$ cat src/rtl/ex_muldiv_ctrl.sv
// rtl/ex_muldiv_ctrl.sv - iterative RV32M multiply/divide sequencer with pipeline stall
module ex_muldiv_ctrl #(
    parameter int XLEN         = 32,
    parameter bit FAST_SPECIAL = 1'b1
) (
    input  logic            clk,
    input  logic            rst,
    input  logic            start,
    input  logic [2:0]      funct3,
    input  logic [XLEN-1:0] rs1_data,
    input  logic [XLEN-1:0] rs2_data,
    input  logic            kill,
    output logic            busy,
    output logic            stall,
    output logic            done,
    output logic [XLEN-1:0] result
);
    localparam int CW = $clog2(XLEN);

    typedef enum logic [1:0] {IDLE, CALC, DONE} state_t;

    state_t            state, state_nxt;
    logic [2:0]        op_r;
    logic [XLEN-1:0]   b_r, hi_r, lo_r, spec_r;
    logic              neg_r, special_r;
    logic [CW-1:0]     cnt_r;

    logic              accept;
    logic              sgn1, sgn2, neg1, neg2;
    logic [XLEN-1:0]   mag1, mag2;
    logic              div0, ovf, special, neg_in;
    logic [XLEN-1:0]   spec_val;

    logic [XLEN:0]     msum, dshift, ddiff;
    logic [XLEN-1:0]   hi_m, lo_m, hi_d, lo_d, hi_nxt, lo_nxt;
    logic [2*XLEN-1:0] prod_s;
    logic [XLEN-1:0]   quot_s, rem_s, final_val;

    assign accept = (state == IDLE) && start && !kill;

    // Operand conditioning at accept: sign handling, magnitudes and special-case detection
    always_comb begin
        sgn1     = (funct3 == 3'b001) || (funct3 == 3'b010) || (funct3 == 3'b100) || (funct3 == 3'b110);
        sgn2     = (funct3 == 3'b001) || (funct3 == 3'b100) || (funct3 == 3'b110);
        neg1     = sgn1 && rs1_data[XLEN-1];
        neg2     = sgn2 && rs2_data[XLEN-1];
        mag1     = neg1 ? -rs1_data : rs1_data;
        mag2     = neg2 ? -rs2_data : rs2_data;
        div0     = funct3[2] && (rs2_data == '0);
        ovf      = funct3[2] && !funct3[0] && (rs1_data == {1'b1, {(XLEN-1){1'b0}}}) && (&rs2_data);
        special  = div0 || ovf;
        // Remainder follows the dividend sign; product and quotient follow the sign xor
        neg_in   = (funct3[2] && funct3[1]) ? neg1 : (neg1 ^ neg2);
        if (div0)
            spec_val = funct3[1] ? rs1_data : '1;
        else
            spec_val = funct3[1] ? '0 : rs1_data;
    end

    // One shift-add or restoring-divide step on the shared hi/lo accumulator
    always_comb begin
        msum   = {1'b0, hi_r} + (lo_r[0] ? {1'b0, b_r} : '0);
        {hi_m, lo_m} = {msum, lo_r[XLEN-1:1]};
        dshift = {hi_r, lo_r[XLEN-1]};
        ddiff  = dshift - {1'b0, b_r};
        hi_d   = ddiff[XLEN] ? dshift[XLEN-1:0] : ddiff[XLEN-1:0];
        lo_d   = {lo_r[XLEN-2:0], ~ddiff[XLEN]};
        hi_nxt = op_r[2] ? hi_d : hi_m;
        lo_nxt = op_r[2] ? lo_d : lo_m;
        prod_s = neg_r ? -{hi_nxt, lo_nxt} : {hi_nxt, lo_nxt};
        quot_s = neg_r ? -lo_nxt : lo_nxt;
        rem_s  = neg_r ? -hi_nxt : hi_nxt;
        if (special_r)
            final_val = spec_r;
        else if (op_r[2])
            final_val = op_r[1] ? rem_s : quot_s;
        else if (op_r[1:0] == 2'b00)
            final_val = prod_s[XLEN-1:0];
        else
            final_val = prod_s[2*XLEN-1:XLEN];
    end

    // State register
    always_ff @(posedge clk) begin
        if (rst)
            state <= IDLE;
        else
            state <= state_nxt;
    end

    // Next-state logic; kill aborts from any state
    always_comb begin
        state_nxt = state;
        case (state)
            IDLE: if (accept) state_nxt = (special && FAST_SPECIAL) ? DONE : CALC;
            CALC: if (kill) state_nxt = IDLE;
                  else if (cnt_r == '0) state_nxt = DONE;
            DONE: state_nxt = IDLE;
            default: state_nxt = IDLE;
        endcase
    end

    // Status outputs; stall is held low during reset
    always_comb begin
        busy  = (state != IDLE);
        done  = (state == DONE);
        stall = !rst && (busy || accept);
    end

    // Datapath: latch operands at accept, iterate in CALC, write result on DONE entry
    always_ff @(posedge clk) begin
        if (rst) begin
            op_r      <= '0;
            b_r       <= '0;
            hi_r      <= '0;
            lo_r      <= '0;
            spec_r    <= '0;
            neg_r     <= 1'b0;
            special_r <= 1'b0;
            cnt_r     <= '0;
            result    <= '0;
        end else if (accept) begin
            op_r      <= funct3;
            b_r       <= funct3[2] ? mag2 : mag1;
            hi_r      <= '0;
            lo_r      <= funct3[2] ? mag1 : mag2;
            spec_r    <= spec_val;
            neg_r     <= neg_in;
            special_r <= special;
            cnt_r     <= CW'(XLEN - 1);
            if (special && FAST_SPECIAL)
                result <= spec_val;
        end else if (state == CALC && !kill) begin
            hi_r <= hi_nxt;
            lo_r <= lo_nxt;
            if (cnt_r == '0)
                result <= final_val;
            else
                cnt_r <= cnt_r - 1'b1;
        end
    end
endmodule

$ cat config.mk
export PLATFORM = asap7
export DESIGN_NAME = ex_muldiv_ctrl
export DESIGN_NICKNAME = d
export VERILOG_FILES = /design/src/rtl/ex_muldiv_ctrl.sv
export SDC_FILE = /design/constraint.sdc
export NUM_CORES = 1
export LEC_CHECK = 0
export ABC_AREA = 1
export BUFFER_PORTS_ARGS = -buffer_cell BUFx3_ASAP7_75t_R
export CORE_MARGIN = 2
export CORE_UTILIZATION = 31
export CORNER = BC
export DETAILED_ROUTE_END_ITERATION = 6
export GPL_ROUTABILITY_DRIVEN = 0
export PLACE_DENSITY_LB_ADDON = 0.05
export SLEW_MARGIN = 20
export SYNTH_ARGS = -nofsm -noshare
export SYNTH_HDL_FRONTEND = slang
export SYNTH_SLANG_ARGS = --single-unit
$ cat constraint.sdc
# times in ps, capacitances in fF
create_clock -name clk -period 980 [get_ports clk]
set_input_delay 98 -clock clk [delete_from_list [all_inputs] [get_ports clk]]
set_output_delay 98 -clock clk [all_outputs]
set_load 2 [all_outputs]
### After elaboration in Yosys (flattened, before gate mapping)

Index checks and enable logic that the tools add are counted.
W data, S select, Z words.

| word-level totals | value |
|---|---|
| output and inout port bits | 35 |
| logic and storage cells | 97 |
| bits of input ports | 71 |
| register bits | 172 |

| operators by class | value |
|---|---|
| mux-type cells | 33 |
| bitwise gates (word level) | 2 |
| equality and inequality tests | 11 |
| add/subtract/negate cells | 8 |
| reductions and logical operators | 33 |

Operators with widths:

| operator | number |
|---|---|
| $mux W32 | 23 |
| $neg A32 Y32 | 4 |
| $mux W64 | 1 |
| $neg A64 Y64 | 1 |
| $add A32 B32 Y33 | 1 |
| $sub A33 B32 Y33 | 1 |
| $eq A32 B32 Y1 const B | 1 |
| $logic_not A32 Y1 | 1 |
| $reduce_and A32 Y1 | 1 |
| $mux W5 | 3 |
| $logic_and A1 B1 Y1 | 11 |
| $mux W2 | 4 |
| $logic_or A1 B1 Y1 | 7 |
| $eq A3 B3 Y1 const B | 2 |
| $reduce_bool A2 Y1 | 3 |
| $logic_not A5 Y1 | 1 |
| $sub A5 B1 Y5 const B | 1 |
| $logic_not A2 Y1 | 2 |
| $ne A2 B2 Y1 const B | 2 |
| $pmux W2 S2 | 1 |
| $reduce_and A2 Y1 | 2 |
| $eq A3 B1 Y1 const B | 1 |
| $eq A3 B2 Y1 const B | 1 |
| $logic_not A1 Y1 | 3 |
| other kinds (9) | 9 |

### Logic depth before layout (Yosys ltp)

Gate-level depths: netlist of the first run.

| depth | value |
|---|---|
| word-level depth | 11 |
| gate-level depth with buffers | 29 |
| gate-level depth less buffers | 27 |

### Worst setup path after synthesis of the first run

No wires, ideal clock.

| timing | value |
|---|---|
| path kind | input -> register |
| start | input rs1_data[0] |
| end | register result[31] |
| path slack | 532.0 ps |
| path buffers | 2 |
| arrival | 437.7 ps |
| required time | 969.7 ps |
| library setup time | 10.3 ps |
| cell stages on the path | 19 |
| cells stage by stage | BUFx4f > NOR2x1 > AND3x1 > AND3x2 > AND3x1 > NAND2x1 > NOR2x1 > AND3x2 > AND3x2 > AND4x2 > AND2x2 > NAND2x2 > OAI21x1 > NAND3x1 > NAND2x2 > INVx3 > BUFx4f > NOR2x1 > AOI21x1 |

| on the way | value |
|---|---|
| longest elaborated chain between the ends | 6 |

Ends and longest elaborated chain:

| element | line | source |
|---|---|---|
| from (decl) | 10 | `input logic [XLEN-1:0] rs1_data,` |
| $eq A32 B32 Y1 | 50 | `ovf = funct3[2] && !funct3[0] && (rs1_data == {1'b1, {(XLEN-1){1'b0}}}) && (&rs2_data);` |
| $logic_and A1 B1 Y1 (2 in series) | 50 |  |
| $logic_or A1 B1 Y1 | 51 | `special = div0 \|\| ovf;` |
| $ne A2 B1 Y1 (no line) | n/a |  |
| $reduce_and A3 Y1 (no line) | n/a |  |
| to (signal assigned) | 132 | `result <= spec_val;` |
| to (signal assigned) | 137 | `result <= final_val;` |
| to (decl) | 16 | `output logic [XLEN-1:0] result` |

No other way between the ends.
A chain may end at the register's enable or synchronous reset.

### Worst setup path after layout of the first run

| timing | value |
|---|---|
| start | register lo_r[31] |
| end | register result[23] |

| on the way | value |
|---|---|
| longest elaborated chain between the ends | 11 |
| elaborated cells on any way between the ends | 18 |
| those cells by class | add/sub: 4; mux: 13; bitwise: 1 |

Ends and longest elaborated chain:

| element | line | source |
|---|---|---|
| from (decl) | 24 | `logic [XLEN-1:0] b_r, hi_r, lo_r, spec_r;` |
| from (signal assigned) | 126 | `lo_r <= funct3[2] ? mag1 : mag2;` |
| from (signal assigned) | 135 | `lo_r <= lo_nxt;` |
| $sub A33 B32 Y33 | 65 | `ddiff = dshift - {1'b0, b_r};` |
| $mux W32 or $not A1 Y1 (tied branches) | 66, 67 |  |
| $mux W32 (on tied branches) | 68, 69 |  |
| $neg A64 Y64 (tied with other cells) | 70 | `prod_s = neg_r ? -{hi_nxt, lo_nxt} : {hi_nxt, lo_nxt};` |
| $mux W64 (tied with other cells) | 70 |  |
| $mux W32 (on tied branches) | 77, 76 |  |
| $mux W32 * | 75 | `else if (op_r[2])` |
| $mux W32 * | 73 | `if (special_r)` |
| $mux W32 * | 136 | `if (cnt_r == '0)` |
| $mux W32 * | 133 | `end else if (state == CALC && !kill) begin` |
| $mux W32 * | 122 | `end else if (accept) begin` |

Mark *: on every way between the ends. The rest lies on a longest branch, timed or not. The select of a mux whose other input is x is not followed.

==> results of run 1 <==
worst register-to-register path, stage by stage, from the launching register on:
cell and delay (ps):
DFFHQNx1 44, INVx1 22, NOR2x1 15, FAx1 26
INVx1 17, NOR2x1 12, OAI21x1 9, OAI21x1 18
NAND2x1 11, AOI21x1 15, OAI21x1 12, NAND2x2 60
NOR2x1 33, OAI21x1 21, INVx1 14, NAND3x1 21
INVx2 12, NAND2x1 18, NAND2x1 63, INVx2 53
NOR2x1 22, OR2x2 21, AOI21x1 10, OAI21x1 8
AOI21x1 9
worst paths after layout:
kind | endpoint | cells after the start | startpoint | slack (ps)
hold / removal | spec_r[6] | 1 | spec_r[6] | 36
hold reg to reg | spec_r[6] | 1 | spec_r[6] | 36
setup / recovery | result[23] | 24 | lo_r[31] | 401
setup reg to reg | result[23] | 24 | lo_r[31] | 401
flip-flops by register name, summed over array words and instances, names as in the netlist:
register,count
special_r,1
cnt_r,5
hi_r,32
result,32
lo_r,32
state,2
b_r,32
neg_r,1
spec_r,32
op_r,3
through the flow:
| step | setup slack [ps] | hold WS, ps |
|---|---|---|
| finish | 401 | 35.9 |
| global route | 377 | 36.4 |
| CTS | 401 | 36.1 |
| detailed placement | 398 | 35.5 |
| global placement | 402 | 35.6 |
| floorplan | 532 | 34.9 |
where the power goes:
part	total, mW	internal, mW	switching [mW]
sequential	0.302	0.285	0.0173
clock	0.344	0.208	0.135
combinational	0.670	0.268	0.401
total	1.32	0.762	0.554
synth_stat cells, types with 35 or more instances:
master | n | area [µm²]
NAND2x1 | 340 | 29.7
OA211x2 | 43 | 5.02
AO21x1 | 284 | 24.8
AND2x2 | 162 | 14.2
AND3x1 | 68 | 5.95
OAI21x1 | 214 | 25.0
INVx1 | 424 | 18.5
AO22x1 | 35 | 4.59
AOI21x1 | 239 | 27.9
DFFHQNx1 | 172 | 50.2
XOR2x2 | 162 | 26.0
OA21x2 | 190 | 19.4
NOR2x1 | 305 | 26.7
BUFx2 | 121 | 8.82
metal layers:
| layer | track usage | vias to the layer above |
|---|---|---|
| M4 | 0.0264 | 119 |
| M1 | - | 10019 |
| M7 | 0 | - |
| M5 | 0.0215 | 0 |
| M2 | 0.255 | 15339 |
| M6 | 0 | 0 |
| M3 | 0.205 | 1330 |
area by class of cell:
| class | instances | share of cell area |
|---|---|---|
| clock buffer | 23 | 0.0201 |
| clock inverter | 8 | 0.00298 |
| timing repair buffer | 127 | 0.0331 |
| inverter | 444 | 0.0578 |
| multi-input combinational | 2295 | 0.714 |
| sequential | 172 | 0.147 |
| tap | 298 | 0.0254 |
cells by family (layout without fill, tap and decap cells):
group           after synthesis  count (layout)  synth area share
flops                       172             172             0.154
simple gates               1025            1025             0.294
fa+ha+maj                     5               5           0.00246
xor+xnor                    195             195            0.0960
compound gates             1070            1070             0.357
buf+inv                     586             602            0.0970
layout by cell type (no fill, tap or decap), drive strengths merged:
master / n
XNOR2: 30
OR2: 28
AO221: 18
OA211: 43
AOI221: 10
AOI211: 3
OR5: 4
OAI21: 214
AOI21: 239
AND4: 16
OAI22: 24
NAND2: 361
AND3: 71
BUF: 150
NOR2: 323
AOI22: 3
AND2: 162
INV: 451
OA21: 190
FA: 2
NOR3: 14
CKINVDC: 1
XOR2: 165
OR4: 1
AND5: 6
DFFHQN: 172
AO21: 284
OR3: 8
NAND3: 31
MAJ: 3
AO32: 7
AO22: 35
==> out/metrics.csv, run 1 <==
metric,value,unit
design.core.area,1040,µm²
place_hpwl,9580,µm
die_h,36.4,µm
routed-wl-m3,5530,µm
cts_htree_levels,4,
setup_viol,0,
cts_root_buf,BUFx8,
synth-seq-cells,172,
ctsResizeCount,0,
grt_pass1_vias,23255,
avgSynthCellArea,0.107,µm²
routed_wl,11800,µm
tns,0,ps
clockBufferDepth,2,
crit_top_cell,OAI21x1,
m4_length,844,µm
drc,0,
top_layer,M5,
cts_setup_buffers,0,
cts_tree,built,
seq_area,50.2,µm²
cp.buffers_inverters,5,
place_area,334,µm²
final_cells,3367,
syn_to_final_growth,4.93,%
leakagePower,236,nW
layout-drive-gt1-share,0.273,
maxCapViolations,0,
vias_per_cell,7.96,
hold_class,flip-flop to flip-flop,
multi_input_area,245,µm²
cpPeakStageDelay,62,ps
grt_overflow,0,
cp_top_family,simple AND/OR/NAND/NOR gates,
io_buffers,105,
critPathLaunchType,flip-flop,
vdd_drop_max,2.15,mV
dieArea,1330,µm²
m2_length,5110,µm
grt_start_max_net_pins,62,
clkLatencyLatePin,66,ps
required,1033,ps
period_minus_slack,579,ps
start_util,0.314,
clock_sinks,172,
syn_inst,3053,
grt_pass1_wl,16300,µm
setup.worst_path.class,flip-flop to flip-flop,
cts_hold_buf,0,
ys_types,44,
pwr_density_cell,3840,nW/µm²
final_nets,3130,
slew_headroom,0.228,
synthFlopType,DFFHQNx1,
fillerInstances,5286,
drtIter0Drc,491,
post-route-util,0.330,
fin_crit_sh,0.590,
yosys_warnings,1,
antenna_cells,0,
arrival,632,ps
path_cells,"INVx1, NOR2x1, FAx1, INVx1, NOR2x1, OAI21x1, OAI21x1, NAND2x1, AOI21x1, OAI21x1, NAND2x2, NOR2x1, OAI21x1, INVx1, NAND3x1, INVx2, NAND2x1, NAND2x1, INVx2, NOR2x1, OR2x2, AOI21x1, OAI21x1, AOI21x1",
ant_nets,0,
worst_pin_slew,247,ps
die_x,36.4,µm
critical_path.slowest_cell,NAND2x1,
place_inst,3334,
io_pins,106,
core.rowCount,119,
rsz0062_at_grt,false,
vias,26807,
fin_skew,7.04,ps
grt_usage,0.105,
fmax,1730,MHz
clk_pin_slew,13,ps
firstDrtPassIters,5,
synthArstFlopShare,0,
cts_inserted_buffers,17,
final_area,342,µm²
p_total,1.32,mW
final_max_slew_viol_count,0,
status,"finished, final reports clean",
synth_area,326,µm²
critPathCaptureType,flip-flop,
ys_seq_area_frac,0.154,
wire_per_inst,3.51,µm
hold_viol,0,
syn_nets,3126,
crit_fanout,34,
No activity file was read; power rests on OpenSTA's default activity.
==> inputs of run 2 (changes only) <==
- clock period: 980 -> 500 ps (I/O delays scaled with it)
==> run 2 against run 1 <==
Sequential share of layout area fell by 0.26 points. Clock skew rose by 2.7 ps. Clock power rose by 93%. Largest power group unchanged. Critical endpoint unchanged. Worst hold slack got worse by 29 ps. Fmax rose by 19%. Design area rose by 1.9%.
==> out/metrics.csv, run 2 (same netlist as run 1, synthesis figures left out) <==
metric,value,unit,change
status,"finished, final reports clean",,
clockBufferDepth,2,,unchanged
cts_tree,built,,
arrival,541,ps,-91 ps
post-route-util,0.336,,+0.00613
cp.buffers_inverters,5,,unchanged
pwr_density_cell,7440,nW/µm²,+94%
cts_inserted_buffers,17,,unchanged
place_inst,3379,,+1.3%
mostFrequentLayoutCell,INVx1,,
fmax,2060,MHz,+19%
drtIter0Drc,458,,-6.7%
cpPeakStageDelay,51,ps,-11 ps
wire_per_inst,3.54,µm,+1.0%
vias_per_cell,7.94,,-0.31%
setup.worst_path.class,flip-flop to flip-flop,,
rsz0062_at_grt,false,,
cts_root_buf,BUFx8,,
cts_htree_levels,4,,unchanged
cp_top_family,simple AND/OR/NAND/NOR gates,,
clock_sinks,172,,unchanged
crit_fanout,14,,-59%
worst_pin_slew,194,ps,-53.4 ps
layout-drive-gt1-share,0.288,,+0.0142
die_h,36.4,µm,unchanged
final_cell_mix,"INVx1 (422), NAND2x1 (340), NOR2x1 (304)",,
io_buffers,105,,unchanged
hold_class,input port to flip-flop,,
p_total,2.60,mW,+97%
setup_viol,0,,unchanged
fin_crit_sh,0.970,,+0.380
die_x,36.4,µm,unchanged
grt_pass1_vias,23453,,+0.85%
vdd_drop_max,4.31,mV,+100%
required,556,ps,-477 ps
grt_start_max_net_pins,55,,-11%
syn_to_final_growth,6.88,%,
critPathCaptureType,flip-flop,,
tns,0,ps,unchanged
routed_wl,12100,µm,+2.7%
place_hpwl,9960,µm,+4.0%
final_max_slew_viol_count,0,,unchanged
grt_usage,0.107,,+0.00254
hold_start,rst,,
fin_skew,9.78,ps,+2.74 ps
start_util,0.314,,unchanged
core.rowCount,119,,unchanged
antenna_cells,0,,unchanged
ant_nets,0,,unchanged
grt_overflow,0,,unchanged
crit_top_cell,OAI21x1,,
vias,27175,,+1.4%
critical_path.slowest_cell,DFFHQNx2,,
io_pins,106,,unchanged
design.core.area,1040,µm²,unchanged
period_minus_slack,485,ps,-93.5 ps
leakagePower,242,nW,+2.5%
cp-startpoint,lo_r[0],,
path_cells,"BUFx6f, BUFx3, OR3x1, NAND2x2, NOR2x1, NAND2x1, INVx1, AOI21x1, INVx1, OAI21x1, AOI21x1, OAI21x1, OAI21x1, NOR2x1, NAND2x1, INVx2, NAND2x2, NOR2x1, NOR2x1, XOR2x2, OAI21x1, NAND2x1, OAI21x1, AOI21x1",,
dieArea,1330,µm²,unchanged
hold_viol,0,,unchanged
grt_pass1_wl,16700,µm,+2.2%
firstDrtPassIters,4,,-1
critPathLaunchType,flip-flop,,
maxCapViolations,0,,unchanged
clkLatencyLatePin,68,ps,+2 ps
clk_pin_slew,18,ps,+5 ps
drc,0,,unchanged
slew_headroom,0.395,,+0.167
regToRegStartpoint,lo_r[0],,
final_cells,3424,,+1.7%
final_nets,3186,,+1.8%
-- run 2: area by class of cell --
type                       count  area, µm²
clock buffer                  17       5.31
clock inverter                15       3.70
fill                        5310        690
inverter                     444       19.8
multi-input combinational   2295        245
sequential                   172       50.2
tap                          298       8.69
timing repair buffer         183       16.5
-- run 2: what timing repair did --
item,in CTS,in global routing
hold buffers,1,0
setup buffers,0,12
hold endpoints to repair,1,0
endpoints found under the setup margin,0,10
gates resized for setup,0,3
-- run 2: worst paths after layout --
kind	slack, ps	end	cells past startpoint
worst max-delay path	15	result[23]	24
worst min-delay path	7	spec_r[16]	2
worst max register to register	15	result[23]	24
worst min register to register	36	spec_r[24]	1
-- run 2: report_power, final --
group	leakage [nW]	internal, mW	switching (mW)
Clock	7.37	0.346	0.319
Combinational	206	0.541	0.800
Sequential	28.3	0.557	0.0317
Total	242	1.44	1.15
-- run 2: routing by layer --
metal	routed length, µm	global-route usage	part of all wire
M6	0	0	0
M7	0	0	0
M5	185	0.0133	0.015
M4	906	0.0310	0.075
M3	5750	0.213	0.47
M2	5300	0.262	0.44
-- run 2: worst reg2reg max path: stages (launching register included) --
cell,delay [ps]
DFFHQNx2,51
BUFx6f,21
BUFx3,41
OR3x1,33
NAND2x2,20
NOR2x1,11
NAND2x1,19
INVx1,12
AOI21x1,22
INVx1,16
OAI21x1,13
AOI21x1,10
OAI21x1,14
OAI21x1,35
NOR2x1,24
NAND2x1,13
INVx2,12
NAND2x2,10
NOR2x1,11
NOR2x1,14
XOR2x2,32
OAI21x1,8
NAND2x1,13
OAI21x1,10
AOI21x1,9
-- run 2: stage by stage --
step | instance area [µm²] | hold slack [ps] | setup WS [ps]
after floorplan | 326 | 34.9 | 61.0
after detailed placement | 339 | 35.5 | 6.86
after global routing | 349 | 2.88 | 0.0475
after global placement | 339 | 35.6 | 8.13
final | 349 | 6.65 | 15.0
after CTS | 348 | 3.53 | 4.90
==> inputs of run 3 (changes only) <==
- ABC_AREA: 1 -> unset
==> run 3 against run 2 <==
Clock power increased by 3.2%. Global-route usage decreased by 0.25 points. Sequential power increased by 2%. Non-clock buffer count increased by 147. Largest power group unchanged.
==> out/metrics.csv, run 3 <==
metric,value,unit,change
wire_per_inst,3.77,µm,+6.2%
leakagePower,267,nW,+10%
routed_wl,12300,µm,+1.0%
routed-wl-m3,6100,µm,+6.1%
yosysMostFrequentCell,BUFx2,,
layout-drive-gt1-share,0.453,,+0.165
grt_usage,0.105,,-0.00253
crit_fanout,36,,+22
io_pins,106,,unchanged
cp.buffers_inverters,1,,-4
clock_sinks,172,,unchanged
start_util,0.313,,-0.000959
mostFrequentLayoutCell,BUFx3,,
vias,29027,,+6.8%
syn_to_final_growth,9.39,%,
place_inst,3204,,-5.2%
clockBufferDepth,2,,unchanged
dieArea,1340,µm²,+1.2%
critical_path.slowest_cell,DFFHQNx3,,
p_total,2.69,mW,+3.6%
cts_root_buf,BUFx8,,
ys_types,44,,unchanged
synthFlopType,DFFHQNx1,,
synth-seq-cells,172,,unchanged
die_h,36.7,µm,+0.61%
final_cells,3257,,-4.9%
yosys.area.top_type,DFFHQNx1,,
final_max_slew_viol_count,0,,unchanged
slew_headroom,0.223,,-0.172
cp_top_family,compound AO/OA/AOI/OAI gates,,
die_x,36.7,µm,+0.61%
grt_start_max_net_pins,116,,+110%
required,554,ps,-3 ps
vias_per_cell,8.91,,+12%
fin_skew,18.2,ps,+8.41 ps
place_area,350,µm²,+3.2%
rsz0062_at_grt,true,,
arrival,547,ps,+6 ps
drtIter0Drc,662,,+45%
cts_htree_levels,4,,unchanged
syn_nets,2917,,-6.7%
syn_inst,2844,,-6.8%
ys_seq_area_frac,0.152,,-0.00208
synth_commonest_cells,"BUFx2 (239), AO21x1 (226), XNOR2x2 (201)",,
whs,10.0,ps,+3.36 ps
m4_length,883,µm,-2.5%
m2_length,5140,µm,-3.0%
critPathLaunchType,flip-flop,,
cpPeakStageDelay,52,ps,about the same
worst_pin_slew,249,ps,+55.1 ps
grt_pass1_wl,17000,µm,+1.9%
synth_top_area_share,0.152,,-0.00208
path_cells,"BUFx12f, OA21x2, OR4x1, AO31x2, OR4x1, OR3x2, AND5x1, AO21x1, AOI221x1, OA211x2, AND4x1, OA211x2, XNOR2x2, AO222x2, OR3x1, NAND3x1",,
setup_viol,0,,unchanged
seq_area,50.2,µm²,about the same
setup.worst_path.class,flip-flop to flip-flop,,
synth_area,331,µm²,+1.4%
clk_pin_slew,16,ps,-3 ps
yosys_warnings,1,,unchanged
grt_overflow,0,,unchanged
hold_class,input port to flip-flop,,
drc,0,,unchanged
fin_crit_sh,0.987,,+0.0172
fmax,2030,MHz,-1.7%
maxCapViolations,0,,unchanged
period_minus_slack,494,ps,+8.61 ps
ant_nets,0,,unchanged
core.rowCount,120,,+0.84%
hold_viol,0,,unchanged
pwr_density_cell,7430,nW/µm²,-0.16%
design.core.area,1060,µm²,+1.7%
multi_input_area,256,µm²,+4.8%
clkLatencyLatePin,74,ps,+6 ps
final_nets,3016,,-5.3%
firstDrtPassIters,4,,unchanged
synthArstFlopShare,0,,unchanged
grt_pass1_vias,24728,,+5.4%
cts_inserted_buffers,17,,unchanged
status,"finished, final reports clean",,
avgSynthCellArea,0.116,µm²,+8.8%
final_area,362,µm²,+3.8%
fillerInstances,5253,,-1.1%
cts_tree,built,,
vdd_drop_max,2.95,mV,-32%
final_cell_mix,"BUFx3 (299), AO21x1 (223), XNOR2x2 (201)",,
io_buffers,105,,unchanged
place_hpwl,9720,µm,-2.4%
critPathCaptureType,flip-flop,,
antenna_cells,0,,unchanged
yosys-top-cells-area,"DFFHQNx1 (15%), XNOR2x2 (9.7%), OA211x2 (6.3%), AO21x1 (6.0%), BUFx2 (5.3%)",,
==> run 3: cell count changes in the layout (fill, tap and decap cells not counted), moves of 127 or more <==
cell     before  now
AOI21x1     239   86
INVx1       422  149
NAND2x1     340  192
NOR2x1      304  119
OA211x2      43  179
OAI21x1     214   42
OR3x1         8  135
XNOR2x2      28  201
XOR2x2      162   34
==> run 3: path summary, 6_finish.rpt <==
path	endpoint	slack, ps	start	cells after the start
setup reg to reg	result[22]	6	lo_r[0]	16
hold reg to reg	result[10]	40	result[10]	1
setup / recovery	result[22]	6	lo_r[0]	16
hold / removal	spec_r[14]	10	rs1_data[14]	4
==> run 3: power breakdown <==
part,internal (mW),switching (mW)
Sequential,0.566,0.0326
Clock,0.382,0.304
Combinational,0.660,0.743
==> run 3: metal layers <==
metal / part of all wire / GRT usage
M2: 0.42 / 0.246
M3: 0.50 / 0.218
M4: 0.072 / 0.0272
M5: 0.011 / 0.0129
M6: 0 / 0
M7: 0 / 0
==> run 3: tightest hold or removal path, stage by stage <==
cell     delay, ps
BUFx2           11
BUFx3           14
OAI21x1         11
AOI21x1          7
==> run 3: per-stage QoR <==
stage	worst slack, ps	setup TNS (ps)	util
floorplan	-39.1	-283	-
global placement	1.08	0	0.331
detailed placement	2.10	0	0.331
CTS	9.91	0	0.340
global route	-2.78	-2.78	0.343
finish	6.39	0	0.343
==> run 3: final cells by class <==
type                       count  share of cell area
multi-input combinational   2272               0.708
inverter                     150              0.0182
timing repair buffer         330              0.0842
tap                          301              0.0242
clock buffer                  20              0.0167
clock inverter                12             0.00939
sequential                   172               0.139
==> run 3: cell families (layout without fill, tap and decap cells) <==
| kind of cell | after synthesis | after routing | share of synthesized area |
|---|---|---|---|
| adder cells (fa/ha/maj) | 39 | 39 | 0.0159 |
| XOR/XNOR | 235 | 235 | 0.114 |
| AND/OR/NAND/NOR | 1049 | 1049 | 0.295 |
| flip-flops | 172 | 172 | 0.152 |
| AO/OA/AOI/OAI | 949 | 949 | 0.349 |
| buffers and inverters | 400 | 512 | 0.0754 |
==> run 3: what timing repair did <==
action / CTS / global route
endpoints found under the setup margin: 0 / 13
hold buffers: 7 / 0
hold endpoints to repair: 7 / 0
resized for setup: 0 / 28
setup buffers: 0 / 12
